File: config.mk
export PLATFORM = ihp-sg13g2
export DESIGN_NAME = incoming_response_buffer_flat
export DESIGN_NICKNAME = d
export VERILOG_FILES = /design/src/rtl/rob_pkg.sv /design/src/rtl/r_if.sv /design/src/rtl/rob_sync_fifo.sv /design/src/rtl/incoming_response_buffer.sv /design/src/flat_wrapper.sv
export SDC_FILE = /design/constraint.sdc
export NUM_CORES = 1
export LEC_CHECK = 0
export BUFFER_PORTS_ARGS = -buffer_cell sg13g2_buf_2
export CAP_MARGIN = 40
export CORE_ASPECT_RATIO = 0.5
export CORE_UTILIZATION = 55
export CTS_BUF_LIST = sg13g2_buf_2 sg13g2_buf_4 sg13g2_buf_8
export CTS_CLUSTER_SIZE = 7
export DETAILED_ROUTE_END_ITERATION = 10
export GPL_TIMING_DRIVEN = 1
export PLACE_DENSITY = 0.79
export SETUP_SLACK_MARGIN = 0.4
export SYNTH_ARGS = -nofsm -noshare
export SYNTH_HDL_FRONTEND = slang
export SYNTH_SLANG_ARGS = --single-unit
export TNS_END_PERCENT = 100
File: constraint.sdc
create_clock -name clk -period 3.8 [get_ports clk]
set_clock_uncertainty 0.15 [all_clocks]
set_input_delay 0.76 -clock clk [delete_from_list [all_inputs] [get_ports clk]]
set_output_delay 0.76 -clock clk [all_outputs]
set_load 0.02 [all_outputs]
File: src/rtl/rob_pkg.sv
// Shared types for the R-channel response buffer: the beat entry and AXI resp encodings.
package rob_pkg;

   localparam int R_ID_WIDTH   = 4;
   localparam int R_DATA_WIDTH = 64;
   localparam int R_RESP_WIDTH = 2;

   typedef enum logic [1:0] {
      OKAY   = 2'd0,
      EXOKAY = 2'd1,
      SLVERR = 2'd2,
      DECERR = 2'd3
   } axi_resp_e;

   typedef struct packed {
      logic [R_ID_WIDTH-1:0]   id;
      logic [R_DATA_WIDTH-1:0] data;
      logic [R_RESP_WIDTH-1:0] resp;
      logic                    last;
   } r_entry_t;

   // SLVERR and DECERR both carry resp[1]=1.
   function automatic logic resp_is_error(input logic [1:0] resp);
      return resp[1];
   endfunction

endpackage

File: src/rtl/r_if.sv
// AXI R-channel handshake bundle; sender drives payload/valid, receiver drives ready.
interface r_if #(
   parameter int ID_WIDTH   = 4,
   parameter int DATA_WIDTH = 64,
   parameter int RESP_WIDTH = 2
);
   logic [ID_WIDTH-1:0]   id;
   logic [DATA_WIDTH-1:0] data;
   logic [RESP_WIDTH-1:0] resp;
   logic                  last;
   logic                  valid;
   logic                  ready;

   modport sender   (output id, data, resp, last, valid, input  ready);
   modport receiver (input  id, data, resp, last, valid, output ready);
endinterface

File: src/rtl/rob_sync_fifo.sv
// Synchronous FIFO: unreset storage array, wrapping pointers and an occupancy count.
module rob_sync_fifo #(
   parameter  int WIDTH = 71,
   parameter  int DEPTH = 8,
   localparam int AW    = $clog2(DEPTH),
   localparam int CW    = $clog2(DEPTH + 1)
) (
   input  logic             clk,
   input  logic             rst,
   input  logic             push,
   input  logic             pop,
   input  logic [WIDTH-1:0] wdata,
   output logic [WIDTH-1:0] rdata,
   output logic             full,
   output logic             empty,
   output logic [CW-1:0]    count
);

   logic [WIDTH-1:0] mem_r [DEPTH];
   logic [AW-1:0]    wr_ptr_r;
   logic [AW-1:0]    rd_ptr_r;
   logic [CW-1:0]    count_r;

   // Storage write; contents deliberately survive reset.
   always_ff @(posedge clk) begin
      if (push) begin
         mem_r[wr_ptr_r] <= wdata;
      end
   end

   // Pointer and occupancy update; DEPTH is a power of two so pointers wrap by truncation.
   always_ff @(posedge clk or posedge rst) begin
      if (rst) begin
         wr_ptr_r <= {AW{1'b0}};
         rd_ptr_r <= {AW{1'b0}};
         count_r  <= {CW{1'b0}};
      end else begin
         if (push) begin
            wr_ptr_r <= wr_ptr_r + AW'(1'b1);
         end
         if (pop) begin
            rd_ptr_r <= rd_ptr_r + AW'(1'b1);
         end
         case ({push, pop})
            2'b10:   count_r <= count_r + CW'(1'b1);
            2'b01:   count_r <= count_r - CW'(1'b1);
            default: count_r <= count_r;
         endcase
      end
   end

   assign rdata = mem_r[rd_ptr_r];
   assign full  = (count_r == CW'(DEPTH));
   assign empty = (count_r == {CW{1'b0}});
   assign count = count_r;

endmodule

File: src/rtl/incoming_response_buffer.sv
// In-order buffer for R beats from the AXI slave, tracking held bursts and a sticky error flag.
// Define IRB_BURST_GATE_EN to hold beats until a whole burst is stored (released early when full).
module incoming_response_buffer
   import rob_pkg::*;
#(
   parameter  int ID_WIDTH   = 4,
   parameter  int DATA_WIDTH = 64,
   parameter  int RESP_WIDTH = 2,
   parameter  int DEPTH      = 8,
   localparam int CW         = $clog2(DEPTH + 1)
) (
   input  logic          clk,
   input  logic          rst,
   r_if.receiver         r_in,
   r_if.sender           r_out,
   output logic [CW-1:0] count,
   output logic [CW-1:0] bursts,
   output logic          err_seen
);

   typedef struct packed {
      logic [ID_WIDTH-1:0]   id;
      logic [DATA_WIDTH-1:0] data;
      logic [RESP_WIDTH-1:0] resp;
      logic                  last;
   } beat_t;

   localparam int WIDTH = $bits(beat_t);

   beat_t         wr_beat_s;
   beat_t         rd_beat_s;
   logic          push_s;
   logic          pop_s;
   logic          full_s;
   logic          empty_s;
   logic          in_ready_s;
   logic          out_valid_s;
   logic [CW-1:0] count_s;
   logic [CW-1:0] bursts_r;
   logic          err_seen_r;

   // Ready depends only on registered occupancy, so a pop never frees a slot in the same cycle.
   assign in_ready_s = !full_s;
   assign push_s     = r_in.valid & in_ready_s;
   assign pop_s      = out_valid_s & r_out.ready;

`ifdef IRB_BURST_GATE_EN
   assign out_valid_s = (bursts_r != {CW{1'b0}}) | full_s;
`else
   assign out_valid_s = !empty_s;
`endif

   assign wr_beat_s.id   = r_in.id;
   assign wr_beat_s.data = r_in.data;
   assign wr_beat_s.resp = r_in.resp;
   assign wr_beat_s.last = r_in.last;

   rob_sync_fifo #(
      .WIDTH (WIDTH),
      .DEPTH (DEPTH)
   ) u_fifo (
      .clk   (clk),
      .rst   (rst),
      .push  (push_s),
      .pop   (pop_s),
      .wdata (wr_beat_s),
      .rdata (rd_beat_s),
      .full  (full_s),
      .empty (empty_s),
      .count (count_s)
   );

   // Count of stored last beats, i.e. complete bursts held.
   always_ff @(posedge clk or posedge rst) begin
      if (rst) begin
         bursts_r <= {CW{1'b0}};
      end else begin
         case ({push_s & r_in.last, pop_s & rd_beat_s.last})
            2'b10:   bursts_r <= bursts_r + CW'(1'b1);
            2'b01:   bursts_r <= bursts_r - CW'(1'b1);
            default: bursts_r <= bursts_r;
         endcase
      end
   end

   // Sticky error flag, cleared only by reset.
   always_ff @(posedge clk or posedge rst) begin
      if (rst) begin
         err_seen_r <= 1'b0;
      end else if (push_s && resp_is_error(r_in.resp[1:0])) begin
         err_seen_r <= 1'b1;
      end else begin
         err_seen_r <= err_seen_r;
      end
   end

   assign r_in.ready  = in_ready_s;
   assign r_out.valid = out_valid_s;
   assign r_out.id    = rd_beat_s.id;
   assign r_out.data  = rd_beat_s.data;
   assign r_out.resp  = rd_beat_s.resp;
   assign r_out.last  = rd_beat_s.last;

   assign count    = count_s;
   assign bursts   = bursts_r;
   assign err_seen = err_seen_r;

endmodule
File: src/flat_wrapper.sv
// flat-port wrapper written by rule: the top's interface ports become plain ports
module incoming_response_buffer_flat import rob_pkg::*;
#(
   parameter  int ID_WIDTH   = 4,
   parameter  int DATA_WIDTH = 64,
   parameter  int RESP_WIDTH = 2,
   parameter  int DEPTH      = 8,
   localparam int CW         = $clog2(DEPTH + 1)
)
  (clk, rst, count, bursts, err_seen, r_in_id, r_in_data, r_in_resp, r_in_last, r_in_valid, r_in_ready, r_out_id, r_out_data, r_out_resp, r_out_last, r_out_valid, r_out_ready);
  r_if #(.ID_WIDTH(ID_WIDTH), .DATA_WIDTH(DATA_WIDTH), .RESP_WIDTH(RESP_WIDTH)) r_in_i ();
  r_if #(.ID_WIDTH(ID_WIDTH), .DATA_WIDTH(DATA_WIDTH), .RESP_WIDTH(RESP_WIDTH)) r_out_i ();
  input  logic clk;
  input  logic rst;
  output logic [CW-1:0] count;
  output logic [CW-1:0] bursts;
  output logic err_seen;
  input wire logic [$bits(r_in_i.id)-1:0] r_in_id;
  input wire logic [$bits(r_in_i.data)-1:0] r_in_data;
  input wire logic [$bits(r_in_i.resp)-1:0] r_in_resp;
  input wire logic [$bits(r_in_i.last)-1:0] r_in_last;
  input wire logic [$bits(r_in_i.valid)-1:0] r_in_valid;
  output wire logic [$bits(r_in_i.ready)-1:0] r_in_ready;
  output wire logic [$bits(r_out_i.id)-1:0] r_out_id;
  output wire logic [$bits(r_out_i.data)-1:0] r_out_data;
  output wire logic [$bits(r_out_i.resp)-1:0] r_out_resp;
  output wire logic [$bits(r_out_i.last)-1:0] r_out_last;
  output wire logic [$bits(r_out_i.valid)-1:0] r_out_valid;
  input wire logic [$bits(r_out_i.ready)-1:0] r_out_ready;
  assign r_in_i.id = r_in_id;
  assign r_in_i.data = r_in_data;
  assign r_in_i.resp = r_in_resp;
  assign r_in_i.last = r_in_last;
  assign r_in_i.valid = r_in_valid;
  assign r_in_ready = r_in_i.ready;
  assign r_out_id = r_out_i.id;
  assign r_out_data = r_out_i.data;
  assign r_out_resp = r_out_i.resp;
  assign r_out_last = r_out_i.last;
  assign r_out_valid = r_out_i.valid;
  assign r_out_i.ready = r_out_ready;
  incoming_response_buffer #(.ID_WIDTH(ID_WIDTH), .DATA_WIDTH(DATA_WIDTH), .RESP_WIDTH(RESP_WIDTH), .DEPTH(DEPTH)) u_core (.clk(clk), .rst(rst), .r_in(r_in_i), .r_out(r_out_i), .count(count), .bursts(bursts), .err_seen(err_seen));
endmodule
---- Yosys cells after proc, flatten, opt, wreduce, memory -nomap -nowiden ----
Memory sizes are Yosys's and may differ from the RTL's.
Cells that the tools add are included.
W data, S select, Z words.
word-level totals
  latch bits .............................. 0
  RAM bits ................................ 568
  memories ................................ 1
  input bits .............................. 75
  bits in registers ....................... 15
  output and inout port bits .............. 82
  bits in read-only memories .............. 0
memories
  name                 words  width  rd ports  clocked after Yosys merged registers in  wr ports  line                 text
  u_core.u_fifo.mem_r  8      71     1         0                                        1         rob_sync_fifo.sv:19  logic [WIDTH-1:0] mem_r [DEPTH];
cells by class
  reductions and logical operators ........ 6
  $add $sub $neg .......................... 6
  multiply operators ...................... 0
  multiplexer cells ....................... 4
  div/mod/pow operators ................... 0
  equality and inequality tests ........... 5
  order comparisons ....................... 0
  bitwise operators ....................... 4
  shift operators ......................... 0
operator list
  cell                   number
  $pmux W4 S2            2
  $add A4 B1 Y4 const B  2
  $sub A4 B1 Y4 const B  2
  $add A3 B1 Y3 const B  2
  $and A1 B1 Y1          4
  $eq A2 B1 Y1 const B   2
  $eq A2 B2 Y1 const B   2
  $eq A4 B4 Y1 const B   1
  $logic_not A4 Y1       1
  $reduce_bool A2 Y1     2
  $logic_not A1 Y1       2
  $mux W1                2
  $logic_and A1 B1 Y1    1

---- Depth between registers and ports, before layout ----
Gate-level depths: netlist of the first run.
  word-level depth ........................ 6
  depth in mapped cells ................... 9
  depth with buffers taken out ............ 5

---- Cells and area by module ----
Synthesis of the first run repeated with hierarchy kept, for this count alone.
second synthesis, totals
  cell total of the unflattened synthesis .. 1620
  area total of the unflattened synthesis .. 50222.4 um^2
by module, submodules not included
  module                    area an instance (um^2)  times used  cells an instance
  rob_sync_fifo             49743.5                  1           1594
  incoming_response_buffer  478.9                    1           26

---- Least setup slack after synthesis of the first run ----
No wires, ideal clock.
  kind .................................... reg2out
  from .................................... reg u_core.u_fifo.rd_ptr_r[0]
  to ...................................... out r_out_data[10]
  path buffers ............................ 3
  arrival ................................. 1.075 ns
  cell stages (with the launch flop) ...... 6
  setup slack ............................. 1.815 ns
  data required time ...................... 2.890 ns
  cells stage by stage .................... dfrbpq_1 -> buf_2 -> buf_2 -> buf_2 -> mux4_1 -> mux2_1
between the ends
  cells in the longest elaborated chain, start to end .. 1
ends and longest elaborated chain
  item                      line                 text
  start: declaration        rob_sync_fifo.sv:21  logic [AW-1:0] rd_ptr_r;
  start signal: assignment  rob_sync_fifo.sv:35  rd_ptr_r <= {AW{1'b0}};
  start signal: assignment  rob_sync_fifo.sv:42  rd_ptr_r <= rd_ptr_r + AW'(1'b1);
  $mem_v2 Z8 W71            n/a
  end: declaration          flat_wrapper.sv:25   output wire logic [$bits(r_out_i.data)-1:0] r_out_data;
No other way between the ends.

---- Worst setup path after layout of the first run ----
  from .................................... reg u_core.u_fifo.rd_ptr_r[0]
  to ...................................... out r_out_data[3]
Same word-level chain as after synthesis.

==> results of run 1 <==
-- per-stage QoR --
stage               instance area, µm²  util, %  setup WS (ns)  cells
finish                           55800     61.7          0.942   2432
global route                     55800     61.7          0.775   2432
CTS                              55800     61.7          0.879   2432
detailed placement               53100     58.8           1.10   2318
global placement                 53100     58.8           1.13   2318
floorplan                        54300        -           1.81   2187
-- sequential cells by signal, summed over array words and instances, names as in the netlist --
register	count
u_core.u_fifo.wr_ptr_r	3
u_core.bursts	4
u_core.u_fifo.mem_r	568
u_core.u_fifo.count	4
u_core.u_fifo.rd_ptr_r	3
u_core.err_seen	1
-- worst paths after layout --
check,to,slack (ns)
setup / recovery,r_out_data[3],0.94
hold / removal,u_core.bursts[3]$_DFFE_PP0P_,0.14
hold reg to reg,u_core.bursts[3]$_DFFE_PP0P_,0.14
min in group asynchronous,u_core.u_fifo.count[3]$_DFFE_PP0P_,0.64
max in group asynchronous,u_core.err_seen$_DFFE_PP0P_,2.58
setup reg to reg,u_core.u_fifo.mem_r[5][4]$_DFFE_PP_,1.62
-- per-layer routing --
metal	global-route usage [%]	up-vias
Metal5	0	-
Metal4	0.0184	0
Metal3	14.1	55
Metal2	21.2	6312
Metal1	-	7612
-- layout make-up --
| type | count | area, µm² | share of cell area [%] |
|---|---|---|---|
| flip-flops and latches | 583 | 28600 | 51.2 |
| multi-input cells | 840 | 17700 | 31.8 |
| tie cells | 568 | 4120 | 7.39 |
| clock buffers | 113 | 2670 | 4.78 |
| repair buffers | 321 | 2660 | 4.76 |
| inverters | 6 | 34.5 | 0.0618 |
| clock inverters | 1 | 10.9 | 0.0195 |
-- placed cells by master, fill, tap and decap left out, types with 2 or more instances in the layout --
cell type,n
a21oi_1,2
buf_1,147
buf_2,172
buf_4,2
buf_8,113
dfrbpq_1,583
inv_1,5
mux2_1,641
mux4_1,142
nand2_1,6
nand2b_2,2
nand3_1,4
nand4_1,5
nor2_1,2
nor3_2,4
o21ai_1,2
or2_2,2
or3_1,3
tiehi,568
xnor2_1,10
xor2_1,5
-- power groups by stage --
stage / Combinational [mW] / Clock, mW / Sequential (mW)
finish: 7.81 / 3.77 / 13.6
global route: 8.39 / 4.05 / 13.9
CTS: 7.93 / 3.81 / 13.6
detailed placement: 7.88 / 0 / 13.7
global placement: 7.79 / 0 / 13.6
floorplan: 6.55 / 0 / 13.2
-- cells by family after synthesis --
logic type	count (synthesis)
compound gates	6
xor+xnor	15
buf+inv	196
flops	583
mux	784
other cells	1
simple gates	35
==> results.md, run 1 <==
* Seq/Total Area, Yosys at 56.9%
* Combinational family with the most area after synthesis: multiplexers
* DR vias at 14.0k
* Site Rows at 56
* CP Capture Type: primary output
* Final max-slew violation count at 0
* Fillers at 4101
* Max-fanout violation count at 1
* Final Wtd Congestion at 0.458
* Mapped cell area at 0.0502 mm²
* Hold/Removal Path Class: flip-flop to flip-flop
* WL per Instance at 31.8 µm
* Initial antenna violation count at 0
* Global Route Usage Sum at 8.64%
* Post-synthesis register bit count at 583
* Final setup viols at 0
* Setup Crit Path Kind: flip-flop to primary output
* Worst Path Required at 2.89 ns
* Status: complete, but fails checks
* Initial DRC count at 496
* Synth area leaders: dfrbpq_1, mux2_1, mux4_1
* Relative slew slack at 70.7%
* CTS resizes at 0
* First-pass GRT wire length at 118000 µm
* Most used cell, CP: buf_2
* Reg2Reg Depth at 6
* # nets final at 2496
* Post-CTS Setup Bufs at 0
* Die height at 249 µm
* CTS buffer count at 101
* Worst-margin pin slew at 0.736 ns
* Register share of total power at 54.0%
* Die X at 462 µm
* Critical path arrival at 1.95 ns
* Metal3 WL at 34100 µm
* RSZ-0062 raised after global routing: false
* Final Hold Vio Count at 0
* Largest net degree at the start of global routing at 17
* Post-synth top flop: dfrbpq_1
* XOR/XNOR share of the synthesized area at 0.434%
* Comb power frac at 31.0%
* Mean Syn Cell Area at 31.0 µm²
* CTS tree: built
* Post-DP HPWL at 56400 µm
* Most numerous cell in the Yosys netlist: mux2_1
* HP Start: u_core.bursts[3]$_DFFE_PP0P_
* Area growth syn-to-layout at 11.2%
* Max rail drop VDD at 6010 µV
* Critical-path cell list: buf_2, buf_1, mux4_1, mux2_1, buf_2
* 1st-pass router iterations at 6
* H-tree depth at 4
* IO buf count at 156
* Setup tns final at 0 ns
* Global route overflow at 0
* Core ar. at 0.0903 mm²
* Cell Int Power at 19.5 mW
* DRT Wirelength at 77300 µm
* Clock-pin transition on the worst setup and hold timing paths at 0.03 ns
* Startpoint Class: flip-flop
* Cell depth of the worst setup path at 5
* Clk pwr share at 15.0%
* Post-synthesis compound-gate area fraction at 0.127%
* Fin crit share at 75.2%
* Clk sinks at 583
* Hold_buf cts at 0
* Clock buffer depth at 3
* Crit-path leading delay family: buffers and inverters
* Pwr dens at 452 mW/mm²
* Metal4 wire length at 305 µm
* Top cells by count, synth: mux2_1, dfrbpq_1, mux4_1
* Simple-gate share of the synthesized area at 0.749%
* Max cap viols at 0
* Metal2 Wirelength at 42900 µm
* Setup crit start: u_core.u_fifo.rd_ptr_r[0]$_DFFE_PP0P_
* ANT cells at 0
* Worst Path Max Fanout at 8
* Failing checks: fanout limit
* Reg2Reg Launch Point: u_core.u_fifo.count[1]$_DFFE_PP0P_
* Vias in the first global route at 15.9k
* Library cells used by synthesis at 33
* Insertion delay to the later sink of the worst-skew pair at 0.35 ns
* Net Sw Frac at 22.7%
* Top Layer Used: Metal4
* Cell accounting for the most synthesized area: dfrbpq_1
* Min Tclk post-route at 2.86 ns
* Post-synthesis mux area share at 34.0%
* Total Power at 25.2 mW
* Switch Pwr at 5.72 mW
* Post-synth top area share at 56.9%
* Die ar. at 0.115 mm²
* # IOs at 157
* Static Leakage at 2570 nW
* Tapcells at 0
* Fmax at 350 MHz
* DRC at 0
* Slowest CP cell: buf_1
* Routed Antenna Nets at 0
* Fraction of final layout cells sized beyond drive strength 1 at 12.3%
* Yosys warning total at 1
* Initial Util at 55.5%
* CP Buf/Inv Count at 3
* Worst hold path depth at 1
* Max incr delay on CP at 0.40 ns
* DR vias/cell at 5.75
* CTS root buffer: buf_8
* Post-Syn Instances at 1620
* Worst hold margin at 0.136 ns
Power figures use the tool's default switching activity.
==> run 2: changes to the inputs <==
==> constraint.sdc (replaced) <==
create_clock -name clk -period 2.65 [get_ports clk]
set_clock_uncertainty 0.15 [all_clocks]
set_input_delay 0.53 -clock clk [delete_from_list [all_inputs] [get_ports clk]]
set_output_delay 0.53 -clock clk [all_outputs]
set_load 0.02 [all_outputs]
==> results.md, run 2 (synthesized netlist as in run 1, its figures left out) <==
* Initial Util at 55.5% (unchanged)
* Routed Antenna Nets at 0 (unchanged)
* Clock-pin transition on the worst setup and hold timing paths at 0.03 ns (about the same)
* Slowest CP cell: mux4_1 (was buf_1)
* Fin crit share at 80.6%
* CTS buffer count at 101 (unchanged)
* Clk sinks at 583 (unchanged)
* Metal2 Wirelength at 43800 µm (was 42900 µm)
* Die X at 462 µm (unchanged)
* Max cap viols at 0 (unchanged)
* CTS root buffer: buf_8 (unchanged)
* Total Power at 36.4 mW (was 25.2 mW)
* CP Capture Type: primary output (unchanged)
* Die height at 249 µm (unchanged)
* HP Start: u_core.bursts[3]$_DFFE_PP0P_ (unchanged)
* Relative slew slack at 84.0% (was 70.7%)
* Max FFs per register at 568 (unchanged)
* WL per Instance at 31.9 µm (was 31.8 µm)
* Multi-input gate area at 0.0177 mm² (unchanged)
* Min Tclk post-route at 2.14 ns
* DP Worst Slack at 0.542 ns (was 1.10 ns)
* Metal4 wire length at 422 µm (was 305 µm)
* ANT cells at 0 (unchanged)
* Startpoint Class: flip-flop (unchanged)
* DR vias at 14.2k (was 14.0k)
* Most common cell after layout, fill and taps aside: mux2_1 (unchanged)
* Max-fanout violation count at 1 (unchanged)
* Status: complete, but fails checks (unchanged)
* Final Hold Vio Count at 0 (unchanged)
* Initial DRC count at 563 (was 496)
* First-pass GRT wire length at 120000 µm (was 118000 µm)
* Register area at 0.0286 mm² (about the same)
* Most used cell, CP: buf_8 (was buf_2)
* Tapcells at 0 (unchanged)
* Top Layer Used: Metal5 (was Metal4)
* Critical path arrival at 1.46 ns (was 1.95 ns)
* DRC at 0 (unchanged)
* Hold endpoint: u_core.bursts[3]$_DFFE_PP0P_ (unchanged)
* Area post-placement at 0.0534 mm² (was 0.0531 mm²)
* Hold/Removal Path Class: flip-flop to flip-flop (unchanged)
* Global Route Usage Sum at 8.76% (was 8.64%)
* Vias in the first global route at 16.0k (was 15.9k)
* Design area at 0.0563 mm² (was 0.0558 mm²)
* Reg2Reg Launch Point: u_core.u_fifo.count[1]$_DFFE_PP0P_ (unchanged)
* Worst-margin pin slew at 0.401 ns (was 0.736 ns)
* Metal3 WL at 33700 µm (was 34100 µm)
* Core ar. at 0.0903 mm² (unchanged)
* Final max-slew violation count at 0 (unchanged)
* Largest net degree at the start of global routing at 17 (unchanged)
* Max incr delay on CP at 0.25 ns (was 0.40 ns)
* Failing checks: fanout limit (unchanged)
* Worst hold path depth at 1 (unchanged)
* DR vias/cell at 5.80 (was 5.75)
* Largest Register: u_core.u_fifo.mem_r (unchanged)
* Reg2Reg Setup Slack at 0.79 ns (was 1.62 ns)
* Fmax at 468 MHz
* Post-DP HPWL at 57000 µm (was 56400 µm)
* 1st-pass router iterations at 4 (was 6)
* # nets final at 2508 (was 2496)
* Setup WS post-layout at 0.515 ns (was 0.942 ns)
* DRT Wirelength at 78000 µm (was 77300 µm)
* Initial antenna violation count at 0 (unchanged)
* Final setup viols at 0 (unchanged)
* R2r endpoint: u_core.u_fifo.mem_r[6][15]$_DFFE_PP_ (was u_core.u_fifo.mem_r[5][4]$_DFFE_PP_)
* Reg2Reg Depth at 7 (was 6)
* Worst Path Max Fanout at 8 (unchanged)
* RSZ-0062 raised after global routing: true (was false)
* Static Leakage at 2560 nW (was 2570 nW)
* Clock buffer depth at 3 (unchanged)
* # IOs at 157 (unchanged)
* Die ar. at 0.115 mm² (unchanged)
* Worst Path Required at 1.97 ns (was 2.89 ns)
* Most frequent cells in the layout: mux2_1, dfrbpq_1, tiehi, buf_2, mux4_1 (was mux2_1, dfrbpq_1, tiehi, buf_2, buf_1)
* CTS tree: built (unchanged)
* Final Wtd Congestion at 0.461 (was 0.458)
* Fillers at 4054 (was 4101)
* Setup Crit Path Kind: flip-flop to primary output (unchanged)
* H-tree depth at 4 (unchanged)
* Insertion delay to the later sink of the worst-skew pair at 0.36 ns (was 0.35 ns)
* Fraction of final layout cells sized beyond drive strength 1 at 14.8% (was 12.3%)
* Hold_buf cts at 0 (unchanged)
* IO buf count at 156 (unchanged)
* Area growth syn-to-layout at 12.2% (was 11.2%)
* Pwr dens at 648 mW/mm² (was 452 mW/mm²)
* Site Rows at 56 (unchanged)
* Setup tns final at 0 ns (unchanged)
* Max rail drop VDD at 8320 µV (was 6010 µV)
* Critical-path cell list: buf_8, buf_8, buf_4, mux4_1, mux2_1, buf_2 (was buf_2, buf_1, mux4_1, mux2_1, buf_2)
* Global route overflow at 0 (unchanged)
[run 2: cell count changes in the layout (fill, tap and decap cells not counted)]
cell,change
buf_1,-46
buf_4,+13
dfrbpq_1,-3
buf_2,+29
buf_8,+16
dfrbpq_2,+3
[run 2: worst max-delay path by stage]
stage               slack [ns]                             startpoint  depth (start not counted)                                    to
detailed placement        0.54                             r_in_valid                          8  u_core.u_fifo.mem_r[7][54]$_DFFE_PP_
floorplan                 0.89  u_core.u_fifo.rd_ptr_r[0]$_DFFE_PP0P_                          5                        r_out_data[10]
global placement          0.57                             r_in_valid                          8  u_core.u_fifo.mem_r[6][20]$_DFFE_PP_
CTS                       0.38  u_core.u_fifo.rd_ptr_r[0]$_DFFE_PP0P_                          6                        r_out_data[26]
global route              0.39  u_core.u_fifo.rd_ptr_r[0]$_DFFE_PP0P_                          6                        r_out_data[26]
finish                    0.51  u_core.u_fifo.rd_ptr_r[0]$_DFFE_PP0P_                          6                        r_out_data[41]
[run 2: per-layer routing]
metal | GRT usage, % | vias to the layer above
Metal1 | - | 7631
Metal4 | 0 | 2
Metal2 | 21.7 | 6461
Metal5 | 0 | -
Metal3 | 14.1 | 87
[run 2: repair_timing]
item                                    in CTS  in global routing
setup buffers                                3                  1
endpoints found under the setup margin      70                 51
resized for setup                           18                 22
[run 2: stage by stage]
step	util (%)	hold WS, ns	cells
floorplan	-	0.149	2187
global route	62.3	0.153	2444
CTS	62.2	0.141	2443
global placement	59.1	0.119	2326
detailed placement	59.1	0.133	2326
finish	62.3	0.138	2444
[run 2: layout make-up]
| cell class | count | share of cell area (%) |
|---|---|---|
| Sequential cell | 583 | 50.8 |
| Multi-Input combinational cell | 840 | 31.5 |
| Tie cell | 568 | 7.33 |
| Timing Repair Buffer | 333 | 5.60 |
| Clock buffer | 113 | 4.74 |
| Inverter | 6 | 0.0613 |
| Clock inverter | 1 | 0.0193 |
[run 2: worst max-delay path: cells and delay by family, from the launching register on]
family | cells | cell delay (ns)
buffers and inverters | 4 | 0.46
DFF | 1 | 0.23
muxes | 2 | 0.39
[run 2: report_power, final]
group	internal, mW	total (mW)	switching (mW)
registers	18.0	19.6	1.60
clock network	3.13	5.43	2.30
logic	7.08	11.5	4.38
==> run 3: changes to the inputs <==
--- a/config.mk
+++ b/config.mk
@@ -13,7 +13,7 @@
 export CTS_CLUSTER_SIZE = 7
 export DETAILED_ROUTE_END_ITERATION = 10
 export GPL_TIMING_DRIVEN = 1
-export PLACE_DENSITY = 0.79
+export PLACE_DENSITY = 0.82
 export SETUP_SLACK_MARGIN = 0.4
 export SYNTH_ARGS = -nofsm -noshare
 export SYNTH_HDL_FRONTEND = slang
==> constraint.sdc (replaced) <==
create_clock -name clk -period 1.95 [get_ports clk]
set_clock_uncertainty 0.15 [all_clocks]
set_input_delay 0.39 -clock clk [delete_from_list [all_inputs] [get_ports clk]]
set_output_delay 0.39 -clock clk [all_outputs]
set_load 0.02 [all_outputs]
==> results.md, run 3 (synthesized netlist as in run 1, its figures left out) <==
* Clock buffer depth at 3 (unchanged)
* WL per Instance at 32.3 µm (was 31.9 µm)
* Global Route Usage Sum at 9.02% (was 8.76%)
* Comb power frac at 36.1% (was 31.4%)
* First-pass GRT wire length at 124000 µm (was 120000 µm)
* Fin util at 65.6% (was 62.3%)
* CTS buffer count at 101 (unchanged)
* CP Capture Type: primary output (unchanged)
* Vias in the first global route at 16.5k (was 16.0k)
* HP Start: r_in_resp[1] (was u_core.bursts[3]$_DFFE_PP0P_)
* Cell Int Power at 41.1 mW (was 28.2 mW)
* Setup crit start: u_core.u_fifo.rd_ptr_r[0]$_DFFE_PP0P_ (unchanged)
* Final Wtd Congestion at 0.462 (was 0.461)
* Worst Path Max Fanout at 8 (unchanged)
* DR vias at 14.6k (was 14.2k)
* Status: complete, but fails checks (unchanged)
* Fraction of final layout cells sized beyond drive strength 1 at 19.2% (was 14.8%)
* Most common cell after layout, fill and taps aside: mux2_1 (unchanged)
* Initial antenna violation count at 0 (unchanged)
* Net Sw Frac at 22.5% (was 22.7%)
* DR vias/cell at 5.85 (was 5.80)
* Max cap viols at 0 (unchanged)
* # nets final at 2555 (was 2508)
* Critical path arrival at 1.39 ns (was 1.46 ns)
* Fmax at 519 MHz
* CTS tree: built (unchanged)
* Clk pwr share at 13.9% (was 14.9%)
* 1st-pass router iterations at 4 (unchanged)
* Die X at 462 µm (unchanged)
* Initial Util at 55.5% (unchanged)
* Max-fanout violation count at 1 (unchanged)
* Pwr dens at 896 mW/mm² (was 648 mW/mm²)
* Max rail drop VDD at 13400 µV (was 8320 µV)
* Die height at 249 µm (unchanged)
* DRT Wirelength at 80500 µm (was 78000 µm)
* Worst-margin pin slew at 0.261 ns (was 0.401 ns)
* Routed Antenna Nets at 0 (unchanged)
* Largest Register: u_core.u_fifo.mem_r (unchanged)
* Fillers at 3743 (was 4054)
* Worst hold margin at 0.0901 ns (was 0.138 ns)
* Site Rows at 56 (unchanged)
* DRC at 0 (unchanged)
* Failing checks: fanout limit (unchanged)
* Design area at 0.0592 mm² (was 0.0563 mm²)
* Final setup viols at 0 (unchanged)
* Most frequent cells in the layout: mux2_1, dfrbpq_1, tiehi, buf_8, buf_2 (was mux2_1, dfrbpq_1, tiehi, buf_2, mux4_1)
* CTS root buffer: buf_8 (unchanged)
* Max FFs per register at 568 (unchanged)
* Final Hold Vio Count at 0 (unchanged)
* Final max-slew violation count at 0 (unchanged)
* RSZ-0062 raised after global routing: true (unchanged)
* Startpoint Class: flip-flop (unchanged)
* Switch Pwr at 11.9 mW (was 8.28 mW)
* H-tree depth at 4 (unchanged)
* Tapcells at 0 (unchanged)
* ANT cells at 0 (unchanged)
* Insertion delay to the later sink of the worst-skew pair at 0.36 ns (about the same)
* Clk sinks at 583 (unchanged)
* Reg2Reg Launch Point: u_core.u_fifo.rd_ptr_r[0]$_DFFE_PP0P_ (was u_core.u_fifo.count[1]$_DFFE_PP0P_)
* Post-DP HPWL at 57400 µm (was 57000 µm)
* Largest net degree at the start of global routing at 17 (unchanged)
* Hold/Removal Path Class: input port to flip-flop (was flip-flop to flip-flop)
* Core ar. at 0.0903 mm² (unchanged)
* Total Power at 53.0 mW (was 36.4 mW)
* Static Leakage at 2480 nW (was 2560 nW)
* Register share of total power at 50.1% (was 53.7%)
* Initial DRC count at 613 (was 563)
* Fin crit share at 98.7%
* Worst Path Required at 1.41 ns (was 1.97 ns)
* Relative slew slack at 89.6% (was 84.0%)
* Area post-placement at 0.0540 mm² (was 0.0534 mm²)
* Global route overflow at 0 (unchanged)
* Setup Crit Path Kind: flip-flop to primary output (unchanged)
* IO buf count at 156 (unchanged)
* Hold_buf cts at 0 (unchanged)
* # IOs at 157 (unchanged)
* Area growth syn-to-layout at 18.1% (was 12.2%)
* Min Tclk post-route at 1.93 ns
* Clock-pin transition on the worst setup and hold timing paths at 0.03 ns (about the same)
* Die ar. at 0.115 mm² (unchanged)
==> run 3: per-layer routing <==
| layer | wire length, µm | track usage, % | vias to the layer above |
|---|---|---|---|
| Metal1 | - | - | 7745 |
| Metal2 | 45300 | 22.6 | 6679 |
| Metal5 | 0 | 0 | - |
| Metal3 | 34200 | 14.4 | 143 |
| Metal4 | 970 | 0 | 0 |
==> run 3: worst max-delay path, stage by stage (launching register included) <==
cell	delay, ns
dfrbpq_2	0.22
buf_16	0.10
buf_1	0.16
mux4_1	0.30
mux2_1	0.13
buf_2	0.10
==> run 3: cell type report <==
type / instances / area [µm²] / area share [%]
Multi-Input combinational cell: 840 / 17800 / 30.0
Clock inverter: 1 / 10.9 / 0.0184
Clock buffer: 113 / 2670 / 4.50
Tie cell: 568 / 4120 / 6.96
Timing Repair Buffer: 380 / 6070 / 10.2
Inverter: 6 / 34.5 / 0.0582
Sequential cell: 583 / 28600 / 48.2
==> run 3: what timing repair did <==
action                                  4_1_cts  5_1_grt
endpoints found under the setup margin      574      478
setup buffers                                22       12
resized for setup                           184       79
pin swaps                                     6        5
==> run 3: path summary, 6_finish.rpt <==
path	cells past startpoint	slack, ns	end
worst max-delay path	5	0.02	r_out_data[5]
worst min-delay path	2	0.09	u_core.err_seen$_DFFE_PP0P_
worst max register to register	8	0.40	u_core.bursts[3]$_DFFE_PP0P_
worst min register to register	1	0.13	u_core.bursts[3]$_DFFE_PP0P_
max in group asynchronous	3	1.17	u_core.u_fifo.wr_ptr_r[0]$_DFFE_PP0P_
min in group asynchronous	2	0.19	u_core.u_fifo.count[0]$_DFFE_PP0P_
==> run 3: power by group through the flow <==
stage | Clock (mW) | Combinational, mW | Sequential (mW)
floorplan | 0 | 12.8 | 25.8
global placement | 0 | 15.7 | 26.5
detailed placement | 0 | 16.0 | 26.7
CTS | 7.43 | 18.8 | 26.6
global route | 7.88 | 20.2 | 27.0
finish | 7.35 | 19.1 | 26.6
==> run 3: per-stage QoR <==
stage / setup slack [ns] / instances / setup TNS, ns
floorplan: 0.394 / 2187 / 0
CTS: -0.0289 / 2479 / -0.221
detailed placement: 0.100 / 2343 / 0
finish: 0.0246 / 2491 / 0
global placement: 0.120 / 2343 / 0
global route: -0.0791 / 2491 / -2.45
